$ cat src/rtl/toll_transaction_ctrl_if.sv
// Bundle between the toll sequencer, the tag-reader stage and the balance RAM.
// The slave modport is the controller's view; the master modport drives requests and RAM read data.
interface toll_transaction_ctrl_if #(
    parameter int DATA_WIDTH = 8,
    parameter int ADDR_WIDTH = 4
) ();
    logic                  vehicle_valid;
    logic [ADDR_WIDTH-1:0] vehicle_id;
    logic                  busy;
    logic [ADDR_WIDTH-1:0] mem_addr;
    logic                  mem_we;
    logic [DATA_WIDTH-1:0] mem_wdata;
    logic [DATA_WIDTH-1:0] mem_rdata;
    logic                  done;
    logic                  gate_open;
    logic                  insufficient;
    logic [DATA_WIDTH-1:0] new_balance;
    logic [15:0]           pass_count;

    modport slave (
        input  vehicle_valid, vehicle_id, mem_rdata,
        output busy, mem_addr, mem_we, mem_wdata,
        output done, gate_open, insufficient, new_balance, pass_count
    );

    modport master (
        output vehicle_valid, vehicle_id, mem_rdata,
        input  busy, mem_addr, mem_we, mem_wdata,
        input  done, gate_open, insufficient, new_balance, pass_count
    );
endinterface

$ cat src/rtl/toll_transaction_ctrl.sv
// Read-check-write toll sequencer: 3 edges accept-to-done on grant, 2 on refusal.
// Requests arriving while busy are dropped; the upstream stage must hold or retry.
module toll_transaction_ctrl #(
    parameter int DATA_WIDTH  = 8,
    parameter int ADDR_WIDTH  = 4,
    parameter int TOLL_AMOUNT = 50
) (
    input  logic                  clk,
    input  logic                  rst,
    toll_transaction_ctrl_if.slave bus
);
    localparam logic [1:0] S_IDLE  = 2'd0;
    localparam logic [1:0] S_READ  = 2'd1;
    localparam logic [1:0] S_CHECK = 2'd2;
    localparam logic [1:0] S_WRITE = 2'd3;

    localparam logic [DATA_WIDTH-1:0] TOLL = DATA_WIDTH'(TOLL_AMOUNT);

    logic [1:0]            state;
    logic [ADDR_WIDTH-1:0] mem_addr;
    logic                  mem_we;
    logic [DATA_WIDTH-1:0] mem_wdata;
    logic                  done;
    logic                  gate_open;
    logic                  insufficient;
    logic [DATA_WIDTH-1:0] new_balance;
    logic [15:0]           pass_count;

    always_ff @(posedge clk or posedge rst) begin
        if (rst) begin
            state        <= S_IDLE;
            mem_addr     <= '0;
            mem_we       <= 1'b0;
            mem_wdata    <= '0;
            done         <= 1'b0;
            gate_open    <= 1'b0;
            insufficient <= 1'b0;
            new_balance  <= '0;
            pass_count   <= '0;
        end else begin
            done <= 1'b0;
            case (state)
                S_IDLE: begin
                    if (bus.vehicle_valid) begin
                        mem_addr     <= bus.vehicle_id;
                        gate_open    <= 1'b0;
                        insufficient <= 1'b0;
                        state        <= S_READ;
                    end
                end
                S_READ: begin
                    state <= S_CHECK;
                end
                S_CHECK: begin
                    // The compare guards the subtraction, so no underflow is possible.
                    if (bus.mem_rdata >= TOLL) begin
                        mem_we    <= 1'b1;
                        mem_wdata <= bus.mem_rdata - TOLL;
                        state     <= S_WRITE;
                    end else begin
                        insufficient <= 1'b1;
                        new_balance  <= bus.mem_rdata;
                        done         <= 1'b1;
                        state        <= S_IDLE;
                    end
                end
                default: begin
                    mem_we      <= 1'b0;
                    gate_open   <= 1'b1;
                    new_balance <= mem_wdata;
                    done        <= 1'b1;
                    pass_count  <= pass_count + 16'd1;
                    state       <= S_IDLE;
                end
            endcase
        end
    end

    assign bus.busy         = (state != S_IDLE);
    assign bus.mem_addr     = mem_addr;
    assign bus.mem_we       = mem_we;
    assign bus.mem_wdata    = mem_wdata;
    assign bus.done         = done;
    assign bus.gate_open    = gate_open;
    assign bus.insufficient = insufficient;
    assign bus.new_balance  = new_balance;
    assign bus.pass_count   = pass_count;
endmodule

$ cat src/flat_wrapper.sv
// flat-port wrapper written by rule: the top's interface ports become plain ports
module toll_transaction_ctrl_flat 
#(
    parameter int DATA_WIDTH  = 8,
    parameter int ADDR_WIDTH  = 4,
    parameter int TOLL_AMOUNT = 50
)
  (clk, rst, bus_vehicle_valid, bus_vehicle_id, bus_mem_rdata, bus_busy, bus_mem_addr, bus_mem_we, bus_mem_wdata, bus_done, bus_gate_open, bus_insufficient, bus_new_balance, bus_pass_count);
  toll_transaction_ctrl_if #(.DATA_WIDTH(DATA_WIDTH), .ADDR_WIDTH(ADDR_WIDTH)) bus_i ();
  input  logic clk;
  input  logic rst;
  input wire logic [$bits(bus_i.vehicle_valid)-1:0] bus_vehicle_valid;
  input wire logic [$bits(bus_i.vehicle_id)-1:0] bus_vehicle_id;
  input wire logic [$bits(bus_i.mem_rdata)-1:0] bus_mem_rdata;
  output wire logic [$bits(bus_i.busy)-1:0] bus_busy;
  output wire logic [$bits(bus_i.mem_addr)-1:0] bus_mem_addr;
  output wire logic [$bits(bus_i.mem_we)-1:0] bus_mem_we;
  output wire logic [$bits(bus_i.mem_wdata)-1:0] bus_mem_wdata;
  output wire logic [$bits(bus_i.done)-1:0] bus_done;
  output wire logic [$bits(bus_i.gate_open)-1:0] bus_gate_open;
  output wire logic [$bits(bus_i.insufficient)-1:0] bus_insufficient;
  output wire logic [$bits(bus_i.new_balance)-1:0] bus_new_balance;
  output wire logic [$bits(bus_i.pass_count)-1:0] bus_pass_count;
  assign bus_i.vehicle_valid = bus_vehicle_valid;
  assign bus_i.vehicle_id = bus_vehicle_id;
  assign bus_i.mem_rdata = bus_mem_rdata;
  assign bus_busy = bus_i.busy;
  assign bus_mem_addr = bus_i.mem_addr;
  assign bus_mem_we = bus_i.mem_we;
  assign bus_mem_wdata = bus_i.mem_wdata;
  assign bus_done = bus_i.done;
  assign bus_gate_open = bus_i.gate_open;
  assign bus_insufficient = bus_i.insufficient;
  assign bus_new_balance = bus_i.new_balance;
  assign bus_pass_count = bus_i.pass_count;
  toll_transaction_ctrl #(.DATA_WIDTH(DATA_WIDTH), .ADDR_WIDTH(ADDR_WIDTH), .TOLL_AMOUNT(TOLL_AMOUNT)) u_core (.clk(clk), .rst(rst), .bus(bus_i));
endmodule
$ cat config.mk
export PLATFORM = asap7
export DESIGN_NAME = toll_transaction_ctrl_flat
export DESIGN_NICKNAME = d
export VERILOG_FILES = /design/src/rtl/toll_transaction_ctrl_if.sv /design/src/rtl/toll_transaction_ctrl.sv /design/src/flat_wrapper.sv
export SDC_FILE = /design/constraint.sdc
export NUM_CORES = 1
export LEC_CHECK = 0
export ABC_CLOCK_PERIOD_IN_PS = 300
export CAP_MARGIN = 15
export CORE_MARGIN = 2
export CORE_UTILIZATION = 60
export CORNER = BC
export CTS_CLUSTER_DIAMETER = 10
export DETAILED_ROUTE_END_ITERATION = 7
export DONT_BUFFER_PORTS = 1
export PLACE_DENSITY = 0.76
export SLEW_MARGIN = 5
export SYNTH_ARGS = -nofsm -noshare
export SYNTH_HDL_FRONTEND = slang
export SYNTH_SLANG_ARGS = --single-unit
$ cat constraint.sdc
# times in ps, capacitances in fF
create_clock -name clk -period 300 [get_ports clk]
set_input_delay 15 -clock clk [delete_from_list [all_inputs] [get_ports clk]]
set_output_delay 15 -clock clk [all_outputs]
set_load 10 [all_outputs]
==> results_dict.tcl, run 1 <==
set metrics [dict create \
    status "complete, no violations" \
    hpwlAfterDp_um 477 \
    finClkSkew_ps 3.13 \
    finalWorstSetupSlack_ps 93.3 \
    hold_buffers 18 \
    clockBufferDepth 2 \
    synthCells 194 \
    cts_resized 0 \
    final_util 0.754 \
    p_leak_uw 0.0156 \
    preCtsSetupSlack_ps 99.6 \
    die_h_um 11.0 \
    grt_pass1_wl_um 957 \
    drt-m2-wl_um 183 \
    first_iter_violations 54 \
    synth_comb_area_leader "compound AO/OA/AOI/OAI gates" \
    critPathCaptureType "flip-flop" \
    worstHoldPathCells 4 \
    fp-row-count 25 \
    cpPeakStageDelay_ps 46 \
    rr_worst_depth 6 \
    root_buffer "BUFx2" \
    synth_flop_cell "DFFASRHQNx1" \
    numCtsBuffers 5 \
    rsz0062_at_grt "false" \
    rr_startpoint "u_core.state[1]" \
    critPathKind "flip-flop to flip-flop" \
    fp.coreArea_um2 47.0 \
    async_flop_share 1.00 \
    fin_nets 281 \
    place.gp.congestion 0.590 \
    diodes 0 \
    top_layer_used "M5" \
    post-route-period-util 0.689 \
    clk_pin_slew_worst_paths_ps 27 \
    final_layout_size_suffix_gt1_frac 0.278 \
    synth_cell_types 27 \
    h-tree-depth 2 \
    wl_m3_um 328 \
    arrival_ps 234 \
    grt_pass1_vias 1873 \
    syn_area_um2 29.6 \
    grtUsageTotal 0.0612 \
    vias 2058 \
    grt_start_max_net_pins 27 \
    yosys_register_bits 42 \
    finalSetupTns_ps 0 \
    fmax_ghz 4.84 \
    cts_sinks 42 \
    cap_violations 0 \
    syn_area_per_cell_um2 0.153 \
    relSlewSlack 0.513 \
    cts_tree "done" \
    synth_adder_area_share 0 \
    worstPathCellList "BUFx3 -> INVx1 -> AND2x2 -> NAND2x1 -> OA21x2 -> BUFx2" \
    hp-class "primary input to flip-flop" \
    io_buffers 0 \
    yosysTopAreaCell "DFFASRHQNx1" \
    cp-start-kind "flip-flop" \
    ys_warn_count 1 \
    wl_m4_um 76 \
    avgRoutedWirePerCell_um 2.00 \
    power_density_nw_per_um2 29500 \
    synth_most_common_cell "INVx1" \
    final_cell_count_no_fill 316 \
    initial_core_util 0.630 \
    die_area_um2 122 \
    area_growth_pct 19.8 \
    place_inst 284 \
    setup_viol 0 \
    cp_slowest_cell "DFFASRHQNx1" \
    cp_max_fo 10 \
    peakVddDrop_mv 5.47 \
    synth_compound_area_frac 0.163 \
    ant_nets 0 \
    num-fill-cells 242 \
    synth_area_leaders "DFFASRHQNx1, INVx1, OR3x1" \
    clk_latency_ps 40 \
    drc 0 \
    drt-vias-per-instance 6.51 \
    synth_xor_area_frac 0.0778 \
    ys_seq_area_frac 0.538 \
    startpoint "u_core.state[1]" \
    worstPathRequired_ps 327 \
    synth_top_cell_area_share 0.538 \
    grt.overflow.total 0 \
    design.portCount 56 \
    dr.pass1.iters 2 \
    hp-start "bus_mem_rdata[5]" \
    final-max-slew-violation-count 0 \
    routed_wl_um 631 \
    cts_setup_buffers 0 \
    worstMarginPinSlew_ps 156 \
    hold_viol_final 0 \
    ys_top_cells_by_count "INVx1, DFFASRHQNx1, OR3x1" \
    synth-simple-area-share 0.146 \
    die_x_um 11.0 \
    period_needed_ps 207 \
]
==> layer usage <==
metal | GRT usage | up-vias
M1 | - | 727
M2 | 0.108 | 1123
M3 | 0.132 | 168
M4 | 0.0326 | 40
M5 | 0.0261 | 0
M6 | 0 | 0
M7 | 0 | -
==> worst paths after layout <==
kind / endpoint / slack [ps]
max: u_core.bus.mem_wdata[0] / 93
min: u_core.bus.mem_wdata[5] / 3
max reg2reg: u_core.bus.mem_wdata[0] / 93
min reg2reg: u_core.bus.new_balance[7] / 39
max in group asynchronous: u_core.bus.new_balance[4] / 212
min in group asynchronous: u_core.bus.pass_count[12] / 11
==> flip-flops by register name, summed over array words and instances (netlist names), 2 cells and up <==
register / count
u_core.bus.new_balance: 8
u_core.state: 2
u_core.bus.pass_count: 16
u_core.bus.mem_wdata: 8
u_core.bus.mem_addr: 4
==> per-stage QoR <==
step / area [um2] / power [uW] / hold WS [ps]
after CTS: 35.0 / 1050 / 0.265
after global placement: 32.8 / 897 / 20.2
after detailed placement: 32.8 / 904 / 20.7
final: 35.5 / 1050 / 2.62
after global routing: 35.5 / 1080 / 0.810
after floorplan: 31.4 / 858 / 19.9
==> final cells by class <==
type | instances | area (um2) | share of cell area
Tap cell | 50 | 1.46 | 0.0411
Inverter | 43 | 1.88 | 0.0530
Tie cell | 42 | 1.84 | 0.0518
Multi-Input combinational cell | 104 | 11.5 | 0.323
Clock buffer | 7 | 0.831 | 0.0234
Sequential cell | 42 | 15.9 | 0.449
Timing Repair Buffer | 28 | 2.08 | 0.0588
==> cell families (layout without fill, tap and decap cells) <==
logic type	count (synthesis)	count (layout)
xor gates and xnor gates	14	14
other	1	42
and+or+nand+nor	48	48
buffers and inverters	47	78
DFF	42	42
AOI/OAI and AO/OA	42	42
==> critical path: cells and delay by family, from the launching register on <==
kind            cells  cell delay (ps)
buf+inv             3               51
compound gates      1               27
simple gates        2               69
flops               1               46
==> cells in the final DEF, fill, tap and decap left out <==
cell         netlist  routed
INVx1             43      43
DFFASRHQNx1       42      42
TIEHIx1            1      42
BUFx2              3      30
OR3x1             21      21
XNOR2x2            9       9
OA21x2             9       9
OAI21x1            8       8
AND2x2             7       7
AO21x1             7       7
OA211x2            7       7
OR4x1              5       5
OR2x2              4       4
XNOR2x1            4       4
AND3x1             4       4
AOI21x1            4       4
NAND2x1            3       3
BUFx3              1       3
NOR2x1             2       2
AO22x1             2       2
OAI22x1            2       2
BUFx12             0       2
OR5x1              1       1
OA31x2             1       1
OA22x2             1       1
AND4x1             1       1
XOR2x2             1       1
AOI211x1           1       1
==> power by group <==
group,switching (uW),internal (uW),total [uW]
Clock,65.8,67.7,133
Combinational,421,157,578
Sequential,40.4,295,335
Total,527,520,1050
Note: power is estimated with default switching activity, not from simulation.
==> inputs of run 2 (changes only) <==
ABC_AREA = 1   (was not set)
ABC_CLOCK_PERIOD_IN_PS = 175   (was 300)
CORE_UTILIZATION = 56   (was 60)
PLACE_DENSITY = 0.75   (was 0.76)
clock period = 175 ps   (was 300 ps; I/O delays follow)
==> results_dict.tcl, run 2 <==
set metrics [dict create \
    drc 0 \
    die_x_um 11.6 \
    synthCells 229 \
    finClkSkew_ps 3.35 \
    final_layout_size_suffix_gt1_frac 0.347 \
    final_common_cell "INVx1" \
    status "complete, no violations" \
    clk_latency_ps 39 \
    drt-m2-wl_um 208 \
    area_growth_pct 31.8 \
    initial_core_util 0.591 \
    preCtsSetupSlack_ps 10.1 \
    vias 2287 \
    ys_top_cells_by_count "INVx1, DFFASRHQNx1, NAND2x1, NOR2x1, OAI21x1" \
    grt_pass1_vias 2205 \
    root_buffer "BUFx2" \
    wl_m4_um 66 \
    fmax_ghz 5.84 \
    relSlewSlack 0.689 \
    finalSetupTns_ps 0 \
    h-tree-depth 2 \
    place_inst 365 \
    setup_viol 0 \
    synth_flop_cell "DFFASRHQNx1" \
    synth_adder_area_share 0 \
    synth_cell_types 24 \
    numCtsBuffers 5 \
    routed_wl_um 630 \
    cp_max_fo 11 \
    yosysTopAreaCell "DFFASRHQNx1" \
    clk_pin_slew_worst_paths_ps 26 \
    period_needed_ps 171 \
    finalWorstSetupSlack_ps 3.84 \
    ant_nets 0 \
    diodes 0 \
    whs_ps 1.52 \
    synth_comb_area_leader "simple AND/OR/NAND/NOR gates" \
    ys_warn_count 1 \
    die_area_um2 135 \
    worstMarginPinSlew_ps 99.4 \
    grt_start_max_net_pins 43 \
    fp-row-count 27 \
    dr.pass1.iters 4 \
    hpwlAfterDp_um 492 \
    largest_register_ffs 16 \
    cts_sinks 42 \
    synth_compound_area_frac 0.143 \
    cp-start-kind "flip-flop" \
    avgRoutedWirePerCell_um 1.53 \
    cts_tree "done" \
    worstPathRequired_ps 203 \
    final_cell_count_no_fill 411 \
    cap_violations 0 \
    critPathKind "flip-flop to flip-flop" \
    design.portCount 56 \
    drt-vias-per-instance 5.56 \
    fin_nets 373 \
    synth-simple-area-share 0.224 \
    grt.overflow.total 0 \
    final_cell_mix "INVx1, BUFx2, BUFx3" \
    yosys_register_bits 42 \
    die_h_um 11.6 \
    hp-class "primary input to flip-flop" \
    hold_viol_final 0 \
    wl_m3_um 319 \
    grt_pass1_wl_um 1050 \
    peakVddDrop_mv 9.78 \
    top_regs "u_core.bus.pass_count (16), u_core.bus.mem_wdata (8), u_core.bus.new_balance (8)" \
    num-fill-cells 266 \
    syn_area_per_cell_um2 0.142 \
    regMostFlops "u_core.bus.pass_count" \
    place.gp.congestion 0.579 \
    arrival_ps 199 \
    power_density_nw_per_um2 49100 \
    grtUsageTotal 0.0591 \
    ys_seq_area_frac 0.489 \
    synth_most_common_cell "INVx1" \
    final-max-slew-violation-count 0 \
    critPathCaptureType "flip-flop" \
    syn_area_um2 32.6 \
    synth_area_leaders "DFFASRHQNx1, INVx1, NAND2x1" \
    synth_xor_area_frac 0.0542 \
    first_iter_violations 42 \
    post-route-period-util 0.978 \
    p_leak_uw 0.0206 \
    fp.coreArea_um2 55.1 \
    async_flop_share 1.00 \
    io_buffers 0 \
    synth_top_cell_area_share 0.489 \
    clockBufferDepth 2 \
]
## run 2: timing repair
item / CTS / global route
setup buffers: 0 / 1
endpoints found under the hold margin: 64 / 2
setup endpoints to repair: 0 / 1
resized for setup: 0 / 1
hold buffers: 37 / 2
## run 2: worst paths after layout
kind	startpoint	endpoint	slack (ps)	depth (start not counted)
worst max-delay path	u_core.state[1]	u_core.bus.mem_wdata[7]	4	7
worst min-delay path	bus_mem_rdata[4]	u_core.bus.insufficient	2	3
worst max register to register	u_core.state[1]	u_core.bus.mem_wdata[7]	4	7
worst min register to register	u_core.bus.mem_we	u_core.bus.mem_we	41	1
max in group asynchronous	rst	u_core.bus.pass_count[15]	142	4
min in group asynchronous	rst	u_core.bus.pass_count[13]	5	4
## run 2: routing by layer
metal | track usage | up-vias | share of wire
M5 | 0.0202 | 0 | 0.057
M6 | 0 | 0 | 0
M1 | - | 907 | -
M7 | 0 | - | 0
M3 | 0.125 | 130 | 0.51
M2 | 0.113 | 1206 | 0.33
M4 | 0.0288 | 44 | 0.10
## run 2: kinds of logic after synthesis
family                 Yosys count
AO/OA/AOI/OAI                   44
XOR/XNOR                        11
buffers and inverters           55
flip-flops                      42
other                            1
AND/OR/NAND/NOR                 76
## run 2: per-stage QoR
step                utilization  area (um2)  total power [uW]
floorplan                     -        34.4              1650
global placement          0.714        39.4              1880
detailed placement        0.714        39.4              1890
CTS                       0.773        42.6              2110
global route              0.778        42.9              2180
finish                    0.778        42.9              2110
## run 2: report_power, final
group | switching, uW | internal [uW] | total [uW]
clock network | 107 | 64.5 | 172
registers | 81.2 | 508 | 589
logic | 886 | 461 | 1350
total | 1070 | 1030 | 2110
## run 2: final cells by class
class	instances	area, um2	area share
clock buffer	6	0.539	0.0126
inverter	51	2.26	0.0527
multi-input combinational	131	13.8	0.321
sequential	42	15.9	0.371
tap	54	1.57	0.0367
tie	42	1.84	0.0428
timing repair buffer	85	6.98	0.163
## run 2: worst max-delay path, cell delays in order (launching register included)
cell	delay [ps]
DFFASRHQNx1	61
BUFx3	22
NOR2x1	11
BUFx3	24
NAND2x1	8
BUFx2	15
NOR2x1	7
AO21x1	12
==> inputs of run 3 (changes only) <==
HOLD_SLACK_MARGIN = 15.0   (was not set)
==> results_dict.tcl, run 3 (synthesis results as in run 2) <==
set metrics [dict create \
    status "complete, no violations" \
    grtUsageTotal 0.0670 \
    final_cell_count_no_fill 432 \
    rsz0062_at_grt "true" \
    critPathKind "flip-flop to flip-flop" \
    final_layout_size_suffix_gt1_frac 0.384 \
    die_x_um 11.6 \
    finClkSkew_ps 3.98 \
    vias 2471 \
    clk_latency_ps 40 \
    top_regs "u_core.bus.pass_count (16), u_core.bus.mem_wdata (8), u_core.bus.new_balance (8)" \
    top_layer_used "M5" \
    cts_tree "done" \
    arrival_ps 200 \
    peakVddDrop_mv 9.84 \
    regMostFlops "u_core.bus.pass_count" \
    final_cell_mix "BUFx2, INVx1, BUFx3" \
    reg2reg_to "u_core.state[0]" \
    worstHoldEndpoint "u_core.bus.mem_wdata[2]" \
    switching_share 0.509 \
    diodes 0 \
    worstMarginPinSlew_ps 134 \
    h-tree-depth 2 \
    io_buffers 0 \
    cp-start-kind "flip-flop" \
    internal_power_uw 1070 \
    grt_start_max_net_pins 43 \
    drc 0 \
    ant_nets 0 \
    drt-vias-per-instance 5.72 \
    p_total_uw 2170 \
    final_common_cell "BUFx2" \
    cp_max_fo 5 \
    numCtsBuffers 5 \
    drt-m2-wl_um 220 \
    hold_viol_final 0 \
    wl_m4_um 78 \
    combPwrFrac 0.652 \
    routed_wl_um 730 \
    initial_core_util 0.591 \
    die_h_um 11.6 \
    relSlewSlack 0.581 \
    hpwlAfterDp_um 492 \
    hp-start "bus_mem_rdata[2]" \
    wl_m3_um 393 \
    worstPathRequired_ps 203 \
    grt.overflow.total 0 \
    pwr-share-seq 0.268 \
    p_leak_uw 0.0216 \
    power_density_nw_per_um2 48800 \
    fp-row-count 27 \
    largest_register_ffs 16 \
    area_growth_pct 36.7 \
    dr.pass1.iters 4 \
    hp-class "primary input to flip-flop" \
    grt_pass1_wl_um 1180 \
    period_needed_ps 172 \
    cap_violations 0 \
    root_buffer "BUFx2" \
    switchingPower_uw 1110 \
    place.gp.congestion 0.579 \
    grt_pass1_vias 2379 \
    first_iter_violations 82 \
    worstHoldPathCells 5 \
    rr_worst_depth 7 \
    post-route-period-util 0.983 \
    fp.coreArea_um2 55.1 \
    place_inst 365 \
    design.portCount 56 \
    rr_startpoint "u_core.state[0]" \
    setup_viol 0 \
    r2r_slack_ps 3 \
    clk_pin_slew_worst_paths_ps 27 \
    fmax_ghz 5.81 \
    die_area_um2 135 \
    critPathCaptureType "flip-flop" \
    fin_nets 394 \
    avgRoutedWirePerCell_um 1.69 \
    clockBufferDepth 2 \
    final-max-slew-violation-count 0 \
    cts_sinks 42 \
    pwr-share-clk 0.080 \
]
run 3: changes by cell type in the layout (fill, tap and decap cells not counted):
cell,delta
BUFx2,+20
BUFx6f,+2
BUFx3,-1
AND2x2,+1
AND2x4,-1
run 3: area by class of cell:
type                       count  area (um2)
tie                           42        1.84
inverter                      51        2.26
timing repair buffer         106        8.65
tap                           54        1.57
sequential                    42        15.9
clock buffer                   6       0.539
fill                         237        10.6
multi-input combinational    131        13.7
run 3: repair_timing:
| item | 4_1_cts | 5_1_grt |
|---|---|---|
| setup buffers | 0 | 2 |
| gates resized for setup | 0 | 2 |
| hold buffers | 59 | 0 |
| hold endpoints to repair | 65 | 0 |
| endpoints found under the setup margin | 0 | 5 |
run 3: stage by stage:
| step | area [um2] | TNS [ps] | hold WS [ps] | setup WS, ps | utilization |
|---|---|---|---|---|---|
| floorplan | 34.4 | -0.722 | 4.05 | -0.494 | - |
| global placement | 39.4 | 0 | 4.69 | 10.2 | 0.714 |
| detailed placement | 39.4 | 0 | 4.78 | 10.1 | 0.714 |
| CTS | 44.2 | 0 | 15.6 | 1.90 | 0.802 |
| global route | 44.5 | -0.391 | 15.6 | -0.391 | 0.807 |
| finish | 44.5 | 0 | 16.3 | 3.00 | 0.807 |
run 3: power groups by stage:
stage	registers [uW]	clock network (uW)	logic, uW
6_report	583	174	1420
3_5_place_dp	599	0	1290
3_3_place_gp	595	0	1280
2_1_floorplan	590	0	1060
4_1_cts	588	173	1370
5_1_grt	590	185	1460
run 3: how the worst max path moves through the flow:
stage                                end             from  slack [ps]  depth (start not counted)
2_1_floorplan  u_core.bus.new_balance[7]  u_core.state[1]        -0.5                          4
3_3_place_gp    u_core.bus.pass_count[4]  u_core.state[1]          10                          5
3_5_place_dp    u_core.bus.pass_count[4]  u_core.state[1]          10                          5
4_1_cts        u_core.bus.new_balance[4]  u_core.state[0]           2                          7
5_1_grt                  u_core.state[0]  u_core.state[0]        -0.4                          7
6_report                 u_core.state[0]  u_core.state[0]           3                          7
run 3: critical path, cell delays in order, from the launching register on:
cell         delay [ps]
DFFASRHQNx1          55
INVx1                14
NOR2x1               16
INVx2                 8
OR2x2                24
BUFx3                20
NAND2x1               9
BUFx2                14
run 3: layer usage:
metal / GRT usage / vias to the layer above
M7: 0 / -
M6: 0 / 0
M5: 0.0223 / 0
M4: 0.0282 / 42
M3: 0.149 / 176
M2: 0.125 / 1304
M1: - / 949
